==> src/rtl/pipe_stage_regs_if.sv <==
// Bus between fetch/decode/hazard logic and the PC, IF/ID and ID/EX pipeline registers.
// The slave modport is the register set; the master modport is the surrounding core.
interface pipe_stage_regs_if #(
    parameter int XLEN   = 32,
    parameter int CTRL_W = 12
);
    logic                StallF;
    logic                StallD;
    logic                FlushD;
    logic                FlushE;
    logic [XLEN-1:0]     PCNextF;
    logic [31:0]         InstrF;
    logic [CTRL_W-1:0]   CtrlD;
    logic [14:0]         RegsD;
    logic [3*XLEN-1:0]   PayloadD;

    logic [XLEN-1:0]     PCF;
    logic [31:0]         InstrD;
    logic [XLEN-1:0]     PCD;
    logic                ValidD;
    logic [CTRL_W-1:0]   CtrlE;
    logic [14:0]         RegsE;
    logic [3*XLEN-1:0]   PayloadE;
    logic [XLEN-1:0]     PCE;
    logic                ValidE;

    modport slave (
        input  StallF, StallD, FlushD, FlushE, PCNextF, InstrF, CtrlD, RegsD, PayloadD,
        output PCF, InstrD, PCD, ValidD, CtrlE, RegsE, PayloadE, PCE, ValidE
    );

    modport master (
        output StallF, StallD, FlushD, FlushE, PCNextF, InstrF, CtrlD, RegsD, PayloadD,
        input  PCF, InstrD, PCD, ValidD, CtrlE, RegsE, PayloadE, PCE, ValidE
    );
endinterface

==> src/rtl/pipe_stage_regs.sv <==
// PC, IF/ID and ID/EX pipeline registers of the RV32I front end, with stall hold and flush bubbles.
// Define STAGE_PERF_EN to add the saturating StallCnt/FlushCnt performance counters.
module pipe_stage_regs #(
    parameter int              XLEN      = 32,
    parameter int              CTRL_W    = 12,
    parameter logic [XLEN-1:0] RESET_PC  = '0,
    parameter logic [31:0]     NOP_INSTR = 32'h0000_0013,
    parameter int              CNT_W     = 16
) (
    input  logic                 clk,
    input  logic                 rst_n,
    pipe_stage_regs_if.slave     bus
`ifdef STAGE_PERF_EN
    ,
    output logic [CNT_W-1:0]     StallCnt,
    output logic [CNT_W-1:0]     FlushCnt
`endif
);

    logic [XLEN-1:0]     pc_f;
    logic [31:0]         instr_d;
    logic [XLEN-1:0]     pc_d;
    logic                valid_d;
    logic [CTRL_W-1:0]   ctrl_e;
    logic [14:0]         regs_e;
    logic [3*XLEN-1:0]   payload_e;
    logic [XLEN-1:0]     pc_e;
    logic                valid_e;

    always_ff @(posedge clk or negedge rst_n) begin
        if (!rst_n) begin
            pc_f <= RESET_PC;
        end else if (!bus.StallF) begin
            pc_f <= bus.PCNextF;
        end
    end

    // Flush outranks stall: a taken branch during a load-use stall must still kill the fetched op.
    always_ff @(posedge clk or negedge rst_n) begin
        if (!rst_n) begin
            instr_d <= NOP_INSTR;
            pc_d    <= '0;
            valid_d <= 1'b0;
        end else if (bus.FlushD) begin
            instr_d <= NOP_INSTR;
            pc_d    <= '0;
            valid_d <= 1'b0;
        end else if (!bus.StallD) begin
            instr_d <= bus.InstrF;
            pc_d    <= pc_f;
            valid_d <= 1'b1;
        end
    end

    // ID/EX has no hold; a zeroed control word gives RegWrite=MemWrite=0 and Rd=x0.
    always_ff @(posedge clk or negedge rst_n) begin
        if (!rst_n) begin
            ctrl_e    <= '0;
            regs_e    <= '0;
            payload_e <= '0;
            pc_e      <= '0;
            valid_e   <= 1'b0;
        end else if (bus.FlushE) begin
            ctrl_e    <= '0;
            regs_e    <= '0;
            payload_e <= '0;
            pc_e      <= '0;
            valid_e   <= 1'b0;
        end else begin
            ctrl_e    <= bus.CtrlD;
            regs_e    <= bus.RegsD;
            payload_e <= bus.PayloadD;
            pc_e      <= pc_d;
            valid_e   <= valid_d;
        end
    end

`ifdef STAGE_PERF_EN
    always_ff @(posedge clk or negedge rst_n) begin
        if (!rst_n) begin
            StallCnt <= '0;
            FlushCnt <= '0;
        end else begin
            if (bus.StallD && (StallCnt != {CNT_W{1'b1}})) begin
                StallCnt <= StallCnt + CNT_W'(1);
            end
            if (bus.FlushE && (FlushCnt != {CNT_W{1'b1}})) begin
                FlushCnt <= FlushCnt + CNT_W'(1);
            end
        end
    end
`endif

    assign bus.PCF      = pc_f;
    assign bus.InstrD   = instr_d;
    assign bus.PCD      = pc_d;
    assign bus.ValidD   = valid_d;
    assign bus.CtrlE    = ctrl_e;
    assign bus.RegsE    = regs_e;
    assign bus.PayloadE = payload_e;
    assign bus.PCE      = pc_e;
    assign bus.ValidE   = valid_e;

endmodule
==> src/flat_wrapper.sv <==
// flat-port wrapper written by rule: the top's interface ports become plain ports
module pipe_stage_regs_flat 
#(
    parameter int              XLEN      = 32,
    parameter int              CTRL_W    = 12,
    parameter logic [XLEN-1:0] RESET_PC  = '0,
    parameter logic [31:0]     NOP_INSTR = 32'h0000_0013,
    parameter int              CNT_W     = 16
)
  (clk, rst_n, bus_StallF, bus_StallD, bus_FlushD, bus_FlushE, bus_PCNextF, bus_InstrF, bus_CtrlD, bus_RegsD, bus_PayloadD, bus_PCF, bus_InstrD, bus_PCD, bus_ValidD, bus_CtrlE, bus_RegsE, bus_PayloadE, bus_PCE, bus_ValidE);
  pipe_stage_regs_if #(.XLEN(XLEN), .CTRL_W(CTRL_W)) bus_i ();
  input  logic clk;
  input  logic rst_n;
  input wire logic [$bits(bus_i.StallF)-1:0] bus_StallF;
  input wire logic [$bits(bus_i.StallD)-1:0] bus_StallD;
  input wire logic [$bits(bus_i.FlushD)-1:0] bus_FlushD;
  input wire logic [$bits(bus_i.FlushE)-1:0] bus_FlushE;
  input wire logic [$bits(bus_i.PCNextF)-1:0] bus_PCNextF;
  input wire logic [$bits(bus_i.InstrF)-1:0] bus_InstrF;
  input wire logic [$bits(bus_i.CtrlD)-1:0] bus_CtrlD;
  input wire logic [$bits(bus_i.RegsD)-1:0] bus_RegsD;
  input wire logic [$bits(bus_i.PayloadD)-1:0] bus_PayloadD;
  output wire logic [$bits(bus_i.PCF)-1:0] bus_PCF;
  output wire logic [$bits(bus_i.InstrD)-1:0] bus_InstrD;
  output wire logic [$bits(bus_i.PCD)-1:0] bus_PCD;
  output wire logic [$bits(bus_i.ValidD)-1:0] bus_ValidD;
  output wire logic [$bits(bus_i.CtrlE)-1:0] bus_CtrlE;
  output wire logic [$bits(bus_i.RegsE)-1:0] bus_RegsE;
  output wire logic [$bits(bus_i.PayloadE)-1:0] bus_PayloadE;
  output wire logic [$bits(bus_i.PCE)-1:0] bus_PCE;
  output wire logic [$bits(bus_i.ValidE)-1:0] bus_ValidE;
  assign bus_i.StallF = bus_StallF;
  assign bus_i.StallD = bus_StallD;
  assign bus_i.FlushD = bus_FlushD;
  assign bus_i.FlushE = bus_FlushE;
  assign bus_i.PCNextF = bus_PCNextF;
  assign bus_i.InstrF = bus_InstrF;
  assign bus_i.CtrlD = bus_CtrlD;
  assign bus_i.RegsD = bus_RegsD;
  assign bus_i.PayloadD = bus_PayloadD;
  assign bus_PCF = bus_i.PCF;
  assign bus_InstrD = bus_i.InstrD;
  assign bus_PCD = bus_i.PCD;
  assign bus_ValidD = bus_i.ValidD;
  assign bus_CtrlE = bus_i.CtrlE;
  assign bus_RegsE = bus_i.RegsE;
  assign bus_PayloadE = bus_i.PayloadE;
  assign bus_PCE = bus_i.PCE;
  assign bus_ValidE = bus_i.ValidE;
  pipe_stage_regs #(.XLEN(XLEN), .CTRL_W(CTRL_W), .RESET_PC(RESET_PC), .NOP_INSTR(NOP_INSTR), .CNT_W(CNT_W)) u_core (.clk(clk), .rst_n(rst_n), .bus(bus_i));
endmodule
==> config.mk <==
export PLATFORM = asap7
export DESIGN_NAME = pipe_stage_regs_flat
export DESIGN_NICKNAME = d
export VERILOG_FILES = /design/src/rtl/pipe_stage_regs_if.sv /design/src/rtl/pipe_stage_regs.sv /design/src/flat_wrapper.sv
export SDC_FILE = /design/constraint.sdc
export NUM_CORES = 1
export LEC_CHECK = 0
export BUFFER_PORTS_ARGS = -buffer_cell BUFx2_ASAP7_75t_R
export CORE_ASPECT_RATIO = 1.2
export CORE_UTILIZATION = 32
export CORNER = BC
export DETAILED_ROUTE_END_ITERATION = 16
export GPL_TIMING_DRIVEN = 1
export HOLD_SLACK_MARGIN = 15.0
export PLACE_DENSITY = 0.64
export SLEW_MARGIN = 20
export SYNTH_ARGS = -nofsm -noshare
export SYNTH_HDL_FRONTEND = slang
export SYNTH_SLANG_ARGS = --single-unit
==> constraint.sdc <==
# times in ps, capacitances in fF
create_clock -name clk -period 110 [get_ports clk]
set_input_delay 33 -clock clk [delete_from_list [all_inputs] [get_ports clk]]
set_output_delay 33 -clock clk [all_outputs]
set_load 0.5 [all_outputs]
==> qor.json, run 1 <==
{
  "cts": {
    "cts.root.buffer_cell": "BUFx8_ASAP7_75t_R",
    "cts.htree.levels": 1,
    "cts.path.max_buffers": 3,
    "cts_buffers": 14,
    "cts_tree": "built",
    "cts.reportedPaths.clkPinSlew_ps": 14,
    "clock_sink_count": 253,
    "clkLatencyLatePin_ps": 63
  },
  "timing": {
    "setup_ws_ps": -58.38,
    "fin_hold_ws_ps": 17.49,
    "min_period_over_period": 1.531,
    "finalClockSkew_ps": 4.365,
    "relative_max_transition_margin": 0.7364,
    "worst_pin_slew_ps": 84.35,
    "grt_setup_unrepaired": "true",
    "number_of_slew_limit_violations_in_the_final_report": 0,
    "max_freq_ghz": 5.939,
    "layout_min_cycle_time_ps": 168.4,
    "setup_viol": 267,
    "final_count_of_hold_timing_violations": 0
  },
  "worst_setup_path": {
    "bufs_and_invs_on_worst_path": 2,
    "crit_fanout": 2,
    "critPathTopFamily": "flip-flops",
    "critPathCaptureType": "output port",
    "worst_ep_required_time_ps": 77,
    "timing.critical_path.from_type": "flop",
    "crit_path_cell_trace": "INVx1 > BUFx3",
    "cp_slowest_stage_delay_ps": 45,
    "crit_arrival_ps": 135,
    "worstSetupPathType": "flop to output port",
    "highest_delay_cell_along_the_critical_path": "DFFASRHQNx1_ASAP7_75t_R"
  },
  "global_route": {
    "first_global_vias": 12390,
    "grt_max_degree": 34,
    "grt_first_pass_wirelength_um": 6657,
    "globalRouteOverflowTotal": 0,
    "groute.usage.overall": 0.09420
  },
  "yosys": {
    "postSynthRegisterBits": 253,
    "netlist_top_cells_area": "DFFASRHQNx1_ASAP7_75t_R (65%), AND2x2_ASAP7_75t_R (11%), INVx1_ASAP7_75t_R (7.5%)",
    "synth_warnings": 1,
    "yosys_cell_types": 18,
    "netlist_area_sq_um": 148.4,
    "synth.largest_area_cell": "DFFASRHQNx1_ASAP7_75t_R",
    "syn_area_per_cell_sq_um": 0.1589,
    "yosysTopAreaCellShare": 0.6464,
    "synth.yosys.seq_area_share": 0.6464,
    "post_synth_inst_count": 934
  },
  "detailed_routing": {
    "post_detailed_route_count_of_antenna_violating_nets": 0,
    "post_drt_via_cell_ratio": 5.604,
    "m3_length_um": 2398,
    "remaining_drc_errors": 0,
    "detailroute.via_count": 14440,
    "postRouteWirelength_um": 5066,
    "first_iter_violations": 206,
    "drt-pass1-iter-count": 4,
    "m4WireLength_um": 819,
    "route.detailed.wl_per_inst_um": 1.966,
    "m2_length_um": 1638
  },
  "power_and_ir_drop": {
    "power.share.sequential": 0.374,
    "p_switching_mw": 2.067,
    "p_int_mw": 5.200,
    "cellPowerDensity_nw_per_um2": 27440,
    "p_comb_frac": 0.279,
    "design_power_total_mw": 7.267,
    "switching_share": 0.2844,
    "worst_ir_drop_vdd_mv": 12.56,
    "power.static_leakage_nw": 140.1,
    "share_clk_of_total_power": 0.347
  },
  "floorplanning": {
    "fp.dieH_um": 25.59,
    "placementRows": 87,
    "die_w_um": 21.66,
    "area_of_the_die_sq_um": 554.1,
    "floorplan.core_area_sq_um": 460.5,
    "design.portCount": 446,
    "initial_core_util": 0.3222
  },
  "finish": {
    "most-common-layout-cells": "BUFx2_ASAP7_75t_R (863), BUFx3_ASAP7_75t_R (338), DFFASRHQNx1_ASAP7_75t_R (253), TIEHIx1_ASAP7_75t_R (253), INVx1_ASAP7_75t_R (236)",
    "n_antenna_cell": 0,
    "final_cells": 2577,
    "nets": 2589,
    "final_core_utilization": 0.5752,
    "layout-drive-gt1-share": 0.6484,
    "final_common_cell": "BUFx2_ASAP7_75t_R",
    "areaGrowthSynthToFinish_pct": 78.50
  },
  "outcome": {
    "status": "complete, but fails checks",
    "violations": "negative setup slack"
  },
  "run": {
    "drv_cap": 0
  },
  "worst_hold_path": {
    "holdCritPathClass": "input pin to flop"
  },
  "placed_design": {
    "place_hpwl_um": 2929,
    "place.port_buffers": 445,
    "post-place-cells": 1807,
    "dp_slack_ps": -26.64,
    "gpl.final_weighted_congestion": 0.5521
  }
}
[final timing paths]
kind / start / end / slack (ps) / depth (start not counted)
max: u_core.bus.ValidD / bus_ValidD / -58 / 2
min: bus_PCNextF[15] / u_core.bus.PCF[15] / 17 / 5
max reg2reg: u_core.bus.InstrD[5] / u_core.bus.InstrD[5] / -8 / 5
min reg2reg: u_core.bus.ValidD / u_core.bus.ValidE / 40 / 1
max in group asynchronous: rst_n / u_core.bus.InstrD[1] / -0.7 / 6
min in group asynchronous: rst_n / u_core.bus.PCD[4] / 28 / 5
[synth_stat cells]
cell type	number
INVx5_ASAP7_75t_R	1
AND2x4_ASAP7_75t_R	21
BUFx6f_ASAP7_75t_R	15
INVx4_ASAP7_75t_R	1
NAND2x1_ASAP7_75t_R	35
OA211x2_ASAP7_75t_R	33
BUFx12f_ASAP7_75t_R	5
INVx2_ASAP7_75t_R	1
OR2x2_ASAP7_75t_R	4
BUFx3_ASAP7_75t_R	2
AND2x2_ASAP7_75t_R	190
DFFASRHQNx1_ASAP7_75t_R	253
OA21x2_ASAP7_75t_R	29
NOR2x1_ASAP7_75t_R	33
AO21x1_ASAP7_75t_R	35
BUFx2_ASAP7_75t_R	21
TIEHIx1_ASAP7_75t_R	1
INVx1_ASAP7_75t_R	254
[power by group through the flow]
stage	Clock, mW	Sequential (mW)	Combinational [mW]
after floorplan	0	2.77	0.653
after global placement	0	2.78	1.18
after detailed placement	0	2.78	1.19
after CTS	2.55	2.71	1.70
after global routing	2.64	2.72	2.11
final	2.52	2.72	2.03
[stage by stage]
stage	setup TNS, ps	instance area [sq um]
after floorplan	-117.9	161.2
after global routing	-14060	264.8
after CTS	-13042	240.9
after detailed placement	-3054	198.4
final	-12393	264.8
after global placement	-2918	198.4
[cell type report]
cell class	instances	area (sq um)
Timing Repair Buffer	1237	97.92
Clock buffer	22	5.351
Clock inverter	1	0.08748
Fill cell	1860	195.6
Multi-Input combinational cell	380	37.78
Sequential cell	253	95.91
Tap cell	174	5.074
Tie cell	253	11.07
Inverter	257	11.65
[cell families (layout without fill, tap and decap cells)]
group | Yosys count | after routing | share of synthesized area
buffers and inverters | 300 | 1517 | 0.1116
and+or+nand+nor | 283 | 283 | 0.1751
DFF | 253 | 253 | 0.6464
AOI/OAI and AO/OA | 97 | 97 | 0.06653
other | 1 | 253 | 0.0002948
[worst register-to-register path, stage by stage, from the launching register on]
cell and delay, ps:
DFFASRHQNx1_ASAP7_75t_R 41, INVx1_ASAP7_75t_R 12, BUFx3_ASAP7_75t_R 14, BUFx3_ASAP7_75t_R 12, AND2x4_ASAP7_75t_R 13, OA21x2_ASAP7_75t_R 14
[per-layer routing]
metal  GRT usage  vias to the layer above  share of wire
M1             -                     5307              -
M2        0.2111                     7614           0.32
M3        0.1864                     1323           0.47
M4       0.04335                      197           0.16
M5       0.02269                        0          0.041
M6             0                        0              0
M7             0                        -              0
[state kept, by name (all words and copies together) (netlist names)]
name / cells
u_core.bus.PayloadE: 96
u_core.bus.InstrD: 32
u_core.bus.PCD: 32
u_core.bus.PCE: 32
u_core.bus.PCF: 32
u_core.bus.RegsE: 15
u_core.bus.CtrlE: 12
u_core.bus.ValidD: 1
u_core.bus.ValidE: 1
[timing repair]
item,4_1_cts,5_1_grt
endpoints found under the setup margin,253,254
hold buffers,380,289
endpoints found under the hold margin,474,206
resized for setup,269,28
pin swaps,0,6
setup buffers,61,18
Power figures use the tool's default switching activity.
==> inputs of run 2 (changes only) <==
--- a/config.mk
+++ b/config.mk
@@ -10,7 +10,7 @@
 export CORE_UTILIZATION = 32
 export CORNER = BC
 export DETAILED_ROUTE_END_ITERATION = 16
-export GPL_TIMING_DRIVEN = 1
+export GPL_TIMING_DRIVEN = 0
 export HOLD_SLACK_MARGIN = 15.0
 export PLACE_DENSITY = 0.64
 export SLEW_MARGIN = 20
==> run 2 against run 1 <==
Net effect: the flow still finishes with violations (negative setup slack); first-iteration DRC count is 1.5% higher; critical path depth stayed put; global-route usage is 0.11 points lower; sequential power hardly changed; hold slack worse by 3.0 ps; sequential cell count stayed put; non-clock buffer count is 13 lower.
==> qor.json, run 2 (synthesis gave the netlist of run 1 again) <==
{
  "outcome": {
    "status": {"value": "complete, but fails checks", "change": "unchanged"},
    "violations": {"value": "negative setup slack", "change": "unchanged"}
  },
  "finish": {
    "nets": {"value": 2577, "change": "was 2,589"},
    "final_core_utilization": {"value": 0.5766, "change": "was 0.5752"},
    "final_common_cell": {"value": "BUFx2_ASAP7_75t_R", "change": "unchanged"},
    "largest_register_ffs": {"value": 96, "change": "unchanged"},
    "finish.instance_area": {"value": 265.5, "unit": "sq um", "change": "was 264.8 sq um"},
    "layout.filler_cells": {"value": 1904, "change": "was 1,860"},
    "most-common-layout-cells": {"value": "BUFx2_ASAP7_75t_R (870), BUFx3_ASAP7_75t_R (318), DFFASRHQNx1_ASAP7_75t_R (253), TIEHIx1_ASAP7_75t_R (253), INVx1_ASAP7_75t_R (241)", "change": "was BUFx2_ASAP7_75t_R (863), BUFx3_ASAP7_75t_R (338), DFFASRHQNx1_ASAP7_75t_R (253), TIEHIx1_ASAP7_75t_R (253), INVx1_ASAP7_75t_R (236)"},
    "layout-drive-gt1-share": {"value": 0.6445, "change": "was 0.6484"},
    "areaGrowthSynthToFinish": {"value": 78.95, "unit": "%", "change": "was 78.50%"},
    "n_antenna_cell": {"value": 0, "change": "unchanged"}
  },
  "power_and_ir_drop": {
    "worst_ir_drop_vdd": {"value": 12.77, "unit": "mV", "change": "was 12.56 mV"},
    "cellPowerDensity": {"value": 27510, "unit": "nW/um^2", "change": "was 27,440 nW/um^2"},
    "p_int": {"value": 5.161, "unit": "mW", "change": "was 5.200 mW"},
    "share_clk_of_total_power": {"value": 0.350, "change": "was 0.347"},
    "p_switching": {"value": 2.144, "unit": "mW", "change": "was 2.067 mW"},
    "switching_share": {"value": 0.2935, "change": "was 0.2844"},
    "design_power_total": {"value": 7.305, "unit": "mW", "change": "was 7.267 mW"},
    "power.static_leakage": {"value": 141.1, "unit": "nW", "change": "was 140.1 nW"},
    "power.share.sequential": {"value": 0.372, "change": "was 0.374"},
    "p_comb_frac": {"value": 0.279, "change": "about the same"}
  },
  "floorplanning": {
    "placementRows": {"value": 87, "change": "unchanged"},
    "design.portCount": {"value": 446, "change": "unchanged"},
    "die_w": {"value": 21.66, "unit": "um", "change": "unchanged"},
    "area_of_the_die": {"value": 554.1, "unit": "sq um", "change": "unchanged"},
    "fp.dieH": {"value": 25.59, "unit": "um", "change": "unchanged"},
    "initial_core_util": {"value": 0.3222, "change": "unchanged"},
    "floorplan.core_area": {"value": 460.5, "unit": "sq um", "change": "unchanged"}
  },
  "worst_setup_path": {
    "crit_fanout": {"value": 3, "change": "was 2"},
    "crit_path_cell_trace": {"value": "INVx1 > BUFx3", "change": "unchanged"},
    "worstSetupPathType": {"value": "flop to output port", "change": "unchanged"},
    "crit_arrival": {"value": 138, "unit": "ps", "change": "was 135 ps"},
    "critPathCaptureType": {"value": "output port", "change": "unchanged"},
    "highest_delay_cell_along_the_critical_path": {"value": "DFFASRHQNx1_ASAP7_75t_R", "change": "unchanged"},
    "worst_ep_required_time": {"value": 77, "unit": "ps", "change": "about the same"},
    "timing.critical_path.from_type": {"value": "flop", "change": "unchanged"},
    "cp_slowest_stage_delay": {"value": 50, "unit": "ps", "change": "was 45 ps"}
  },
  "cts": {
    "clock_sink_count": {"value": 253, "change": "unchanged"},
    "clkLatencyLatePin": {"value": 63, "unit": "ps", "change": "about the same"},
    "cts_tree": {"value": "built", "change": "unchanged"},
    "cts.root.buffer_cell": {"value": "BUFx8_ASAP7_75t_R", "change": "unchanged"},
    "cts_buffers": {"value": 15, "change": "was 14"},
    "cts.reportedPaths.clkPinSlew": {"value": 19, "unit": "ps", "change": "was 14 ps"},
    "cts.path.max_buffers": {"value": 3, "change": "unchanged"},
    "cts.htree.levels": {"value": 1, "change": "unchanged"}
  },
  "timing": {
    "finalClockSkew": {"value": 4.922, "unit": "ps", "change": "was 4.365 ps"},
    "relative_max_transition_margin": {"value": 0.4424, "change": "was 0.7364"},
    "setup_viol": {"value": 268, "change": "was 267"},
    "setup_ws": {"value": -61.08, "unit": "ps", "change": "was -58.38 ps"},
    "final_count_of_hold_timing_violations": {"value": 0, "change": "unchanged"},
    "layout_min_cycle_time": {"value": 171.1, "unit": "ps", "change": "was 168.4 ps"},
    "grt_setup_unrepaired": {"value": "true", "change": "unchanged"},
    "number_of_slew_limit_violations_in_the_final_report": {"value": 0, "change": "unchanged"},
    "worst_pin_slew": {"value": 178.4, "unit": "ps", "change": "was 84.35 ps"},
    "min_period_over_period": {"value": 1.555, "change": "was 1.531"},
    "max_freq": {"value": 5.845, "unit": "GHz", "change": "was 5.939 GHz"}
  },
  "detailed_routing": {
    "post_drt_via_cell_ratio": {"value": 5.568, "change": "was 5.604"},
    "post_detailed_route_count_of_antenna_violating_nets": {"value": 0, "change": "unchanged"},
    "drt-pass1-iter-count": {"value": 4, "change": "unchanged"},
    "remaining_drc_errors": {"value": 0, "change": "unchanged"},
    "first_iter_violations": {"value": 209, "change": "was 206"},
    "postRouteWirelength": {"value": 5133, "unit": "um", "change": "was 5066 um"},
    "route.detailed.wl_per_inst": {"value": 2.001, "unit": "um", "change": "was 1.966 um"},
    "detailroute.via_count": {"value": 14280, "change": "was 14,440"}
  },
  "placed_design": {
    "place_hpwl": {"value": 3023, "unit": "um", "change": "was 2929 um"},
    "place_area": {"value": 199.7, "unit": "sq um", "change": "was 198.4 sq um"},
    "gpl.final_weighted_congestion": {"value": 0.5647, "change": "was 0.5521"},
    "place.port_buffers": {"value": 443, "change": "was 445"}
  },
  "global_route": {
    "groute.usage.overall": {"value": 0.09307, "change": "was 0.09420"},
    "grt_max_degree": {"value": 84, "change": "was 34"},
    "globalRouteOverflowTotal": {"value": 0, "change": "unchanged"},
    "grt_first_pass_wirelength": {"value": 6508, "unit": "um", "change": "was 6657 um"},
    "first_global_vias": {"value": 12250, "change": "was 12,390"}
  },
  "run": {
    "drv_cap": {"value": 0, "change": "unchanged"}
  },
  "worst_hold_path": {
    "holdCritPathClass": {"value": "input pin to flop", "change": "unchanged"}
  }
}
[run 2: changes by cell type in the layout (fill, tap and decap cells not counted), moves of 4 or more]
cell                 change
BUFx3_ASAP7_75t_R       -20
BUFx6f_ASAP7_75t_R      -15
BUFx12f_ASAP7_75t_R     +12
BUFx2_ASAP7_75t_R        +7
INVx1_ASAP7_75t_R        +5
INVx2_ASAP7_75t_R        -5
AND2x2_ASAP7_75t_R       +4
AND2x4_ASAP7_75t_R       -4
[run 2: through the flow]
| stage | setup WS (ps) | instances | setup TNS, ps | hold WS (ps) |
|---|---|---|---|---|
| 2_1_floorplan | -2.244 | 1186 | -117.9 | 7.208 |
| 3_3_place_gp | -366.8 | 1803 | -62276 | 39.78 |
| 3_5_place_dp | -49.05 | 1806 | -5365 | 40.17 |
| 4_1_cts | -65.53 | 2261 | -12940 | -21.85 |
| 5_1_grt | -64.77 | 2565 | -14042 | 12.35 |
| 6_report | -61.08 | 2565 | -12519 | 14.50 |
[run 2: critical path, delay by kind of cell, from the launching register on]
family,cells,cell delay (ps)
flip-flops,1,50
buffers and inverters,2,23
[run 2: final timing paths]
kind | endpoint | cells past startpoint | slack, ps | start
max | bus_PCD[26] | 2 | -61 | u_core.bus.PCD[26]
min | u_core.bus.PCF[26] | 5 | 14 | bus_PCNextF[26]
max reg2reg | u_core.bus.InstrD[27] | 5 | -3 | u_core.bus.InstrD[27]
min reg2reg | u_core.bus.ValidE | 2 | 49 | u_core.bus.ValidD
max in group asynchronous | u_core.bus.InstrD[4] | 5 | -7 | rst_n
min in group asynchronous | u_core.bus.PCD[13] | 4 | 23 | rst_n
[run 2: cell type report]
type                       instances  area [sq um]  area share
buffer                            43         5.905     0.02224
timing repair buffer            1181         92.76      0.3494
sequential                       253         95.91      0.3612
tie                              253         11.07     0.04168
multi-input combinational        380         37.54      0.1414
tap                              174         5.074     0.01911
clock inverter                     4        0.6707    0.002526
clock buffer                      20         5.001     0.01884
inverter                         257         11.58     0.04360
[run 2: power by group through the flow]
stage	Clock, mW	Sequential [mW]	Combinational (mW)
after floorplan	0	2.77	0.653
after global placement	0	2.80	1.18
after detailed placement	0	2.78	1.21
after CTS	2.58	2.71	1.70
after global routing	2.68	2.72	2.12
final	2.55	2.71	2.04
[run 2: layer usage]
| metal | global-route usage | part of all wire | wire length [um] | vias to the layer above |
|---|---|---|---|---|
| M1 | - | - | - | 5283 |
| M2 | 0.1893 | 0.30 | 1551 | 7479 |
| M3 | 0.1953 | 0.49 | 2504 | 1320 |
| M4 | 0.05082 | 0.17 | 888 | 197 |
| M5 | 0.01991 | 0.037 | 189 | 4 |
| M6 | 0 | 0 | 0 | 0 |
| M7 | 0 | 0 | 0 | - |
[run 2: what timing repair did]
action	CTS	global route
hold endpoints to repair	324	176
gates resized for setup	259	36
setup endpoints to repair	253	257
setup buffers	53	25
hold buffers	378	279
cloned	0	1
pin swaps	0	14
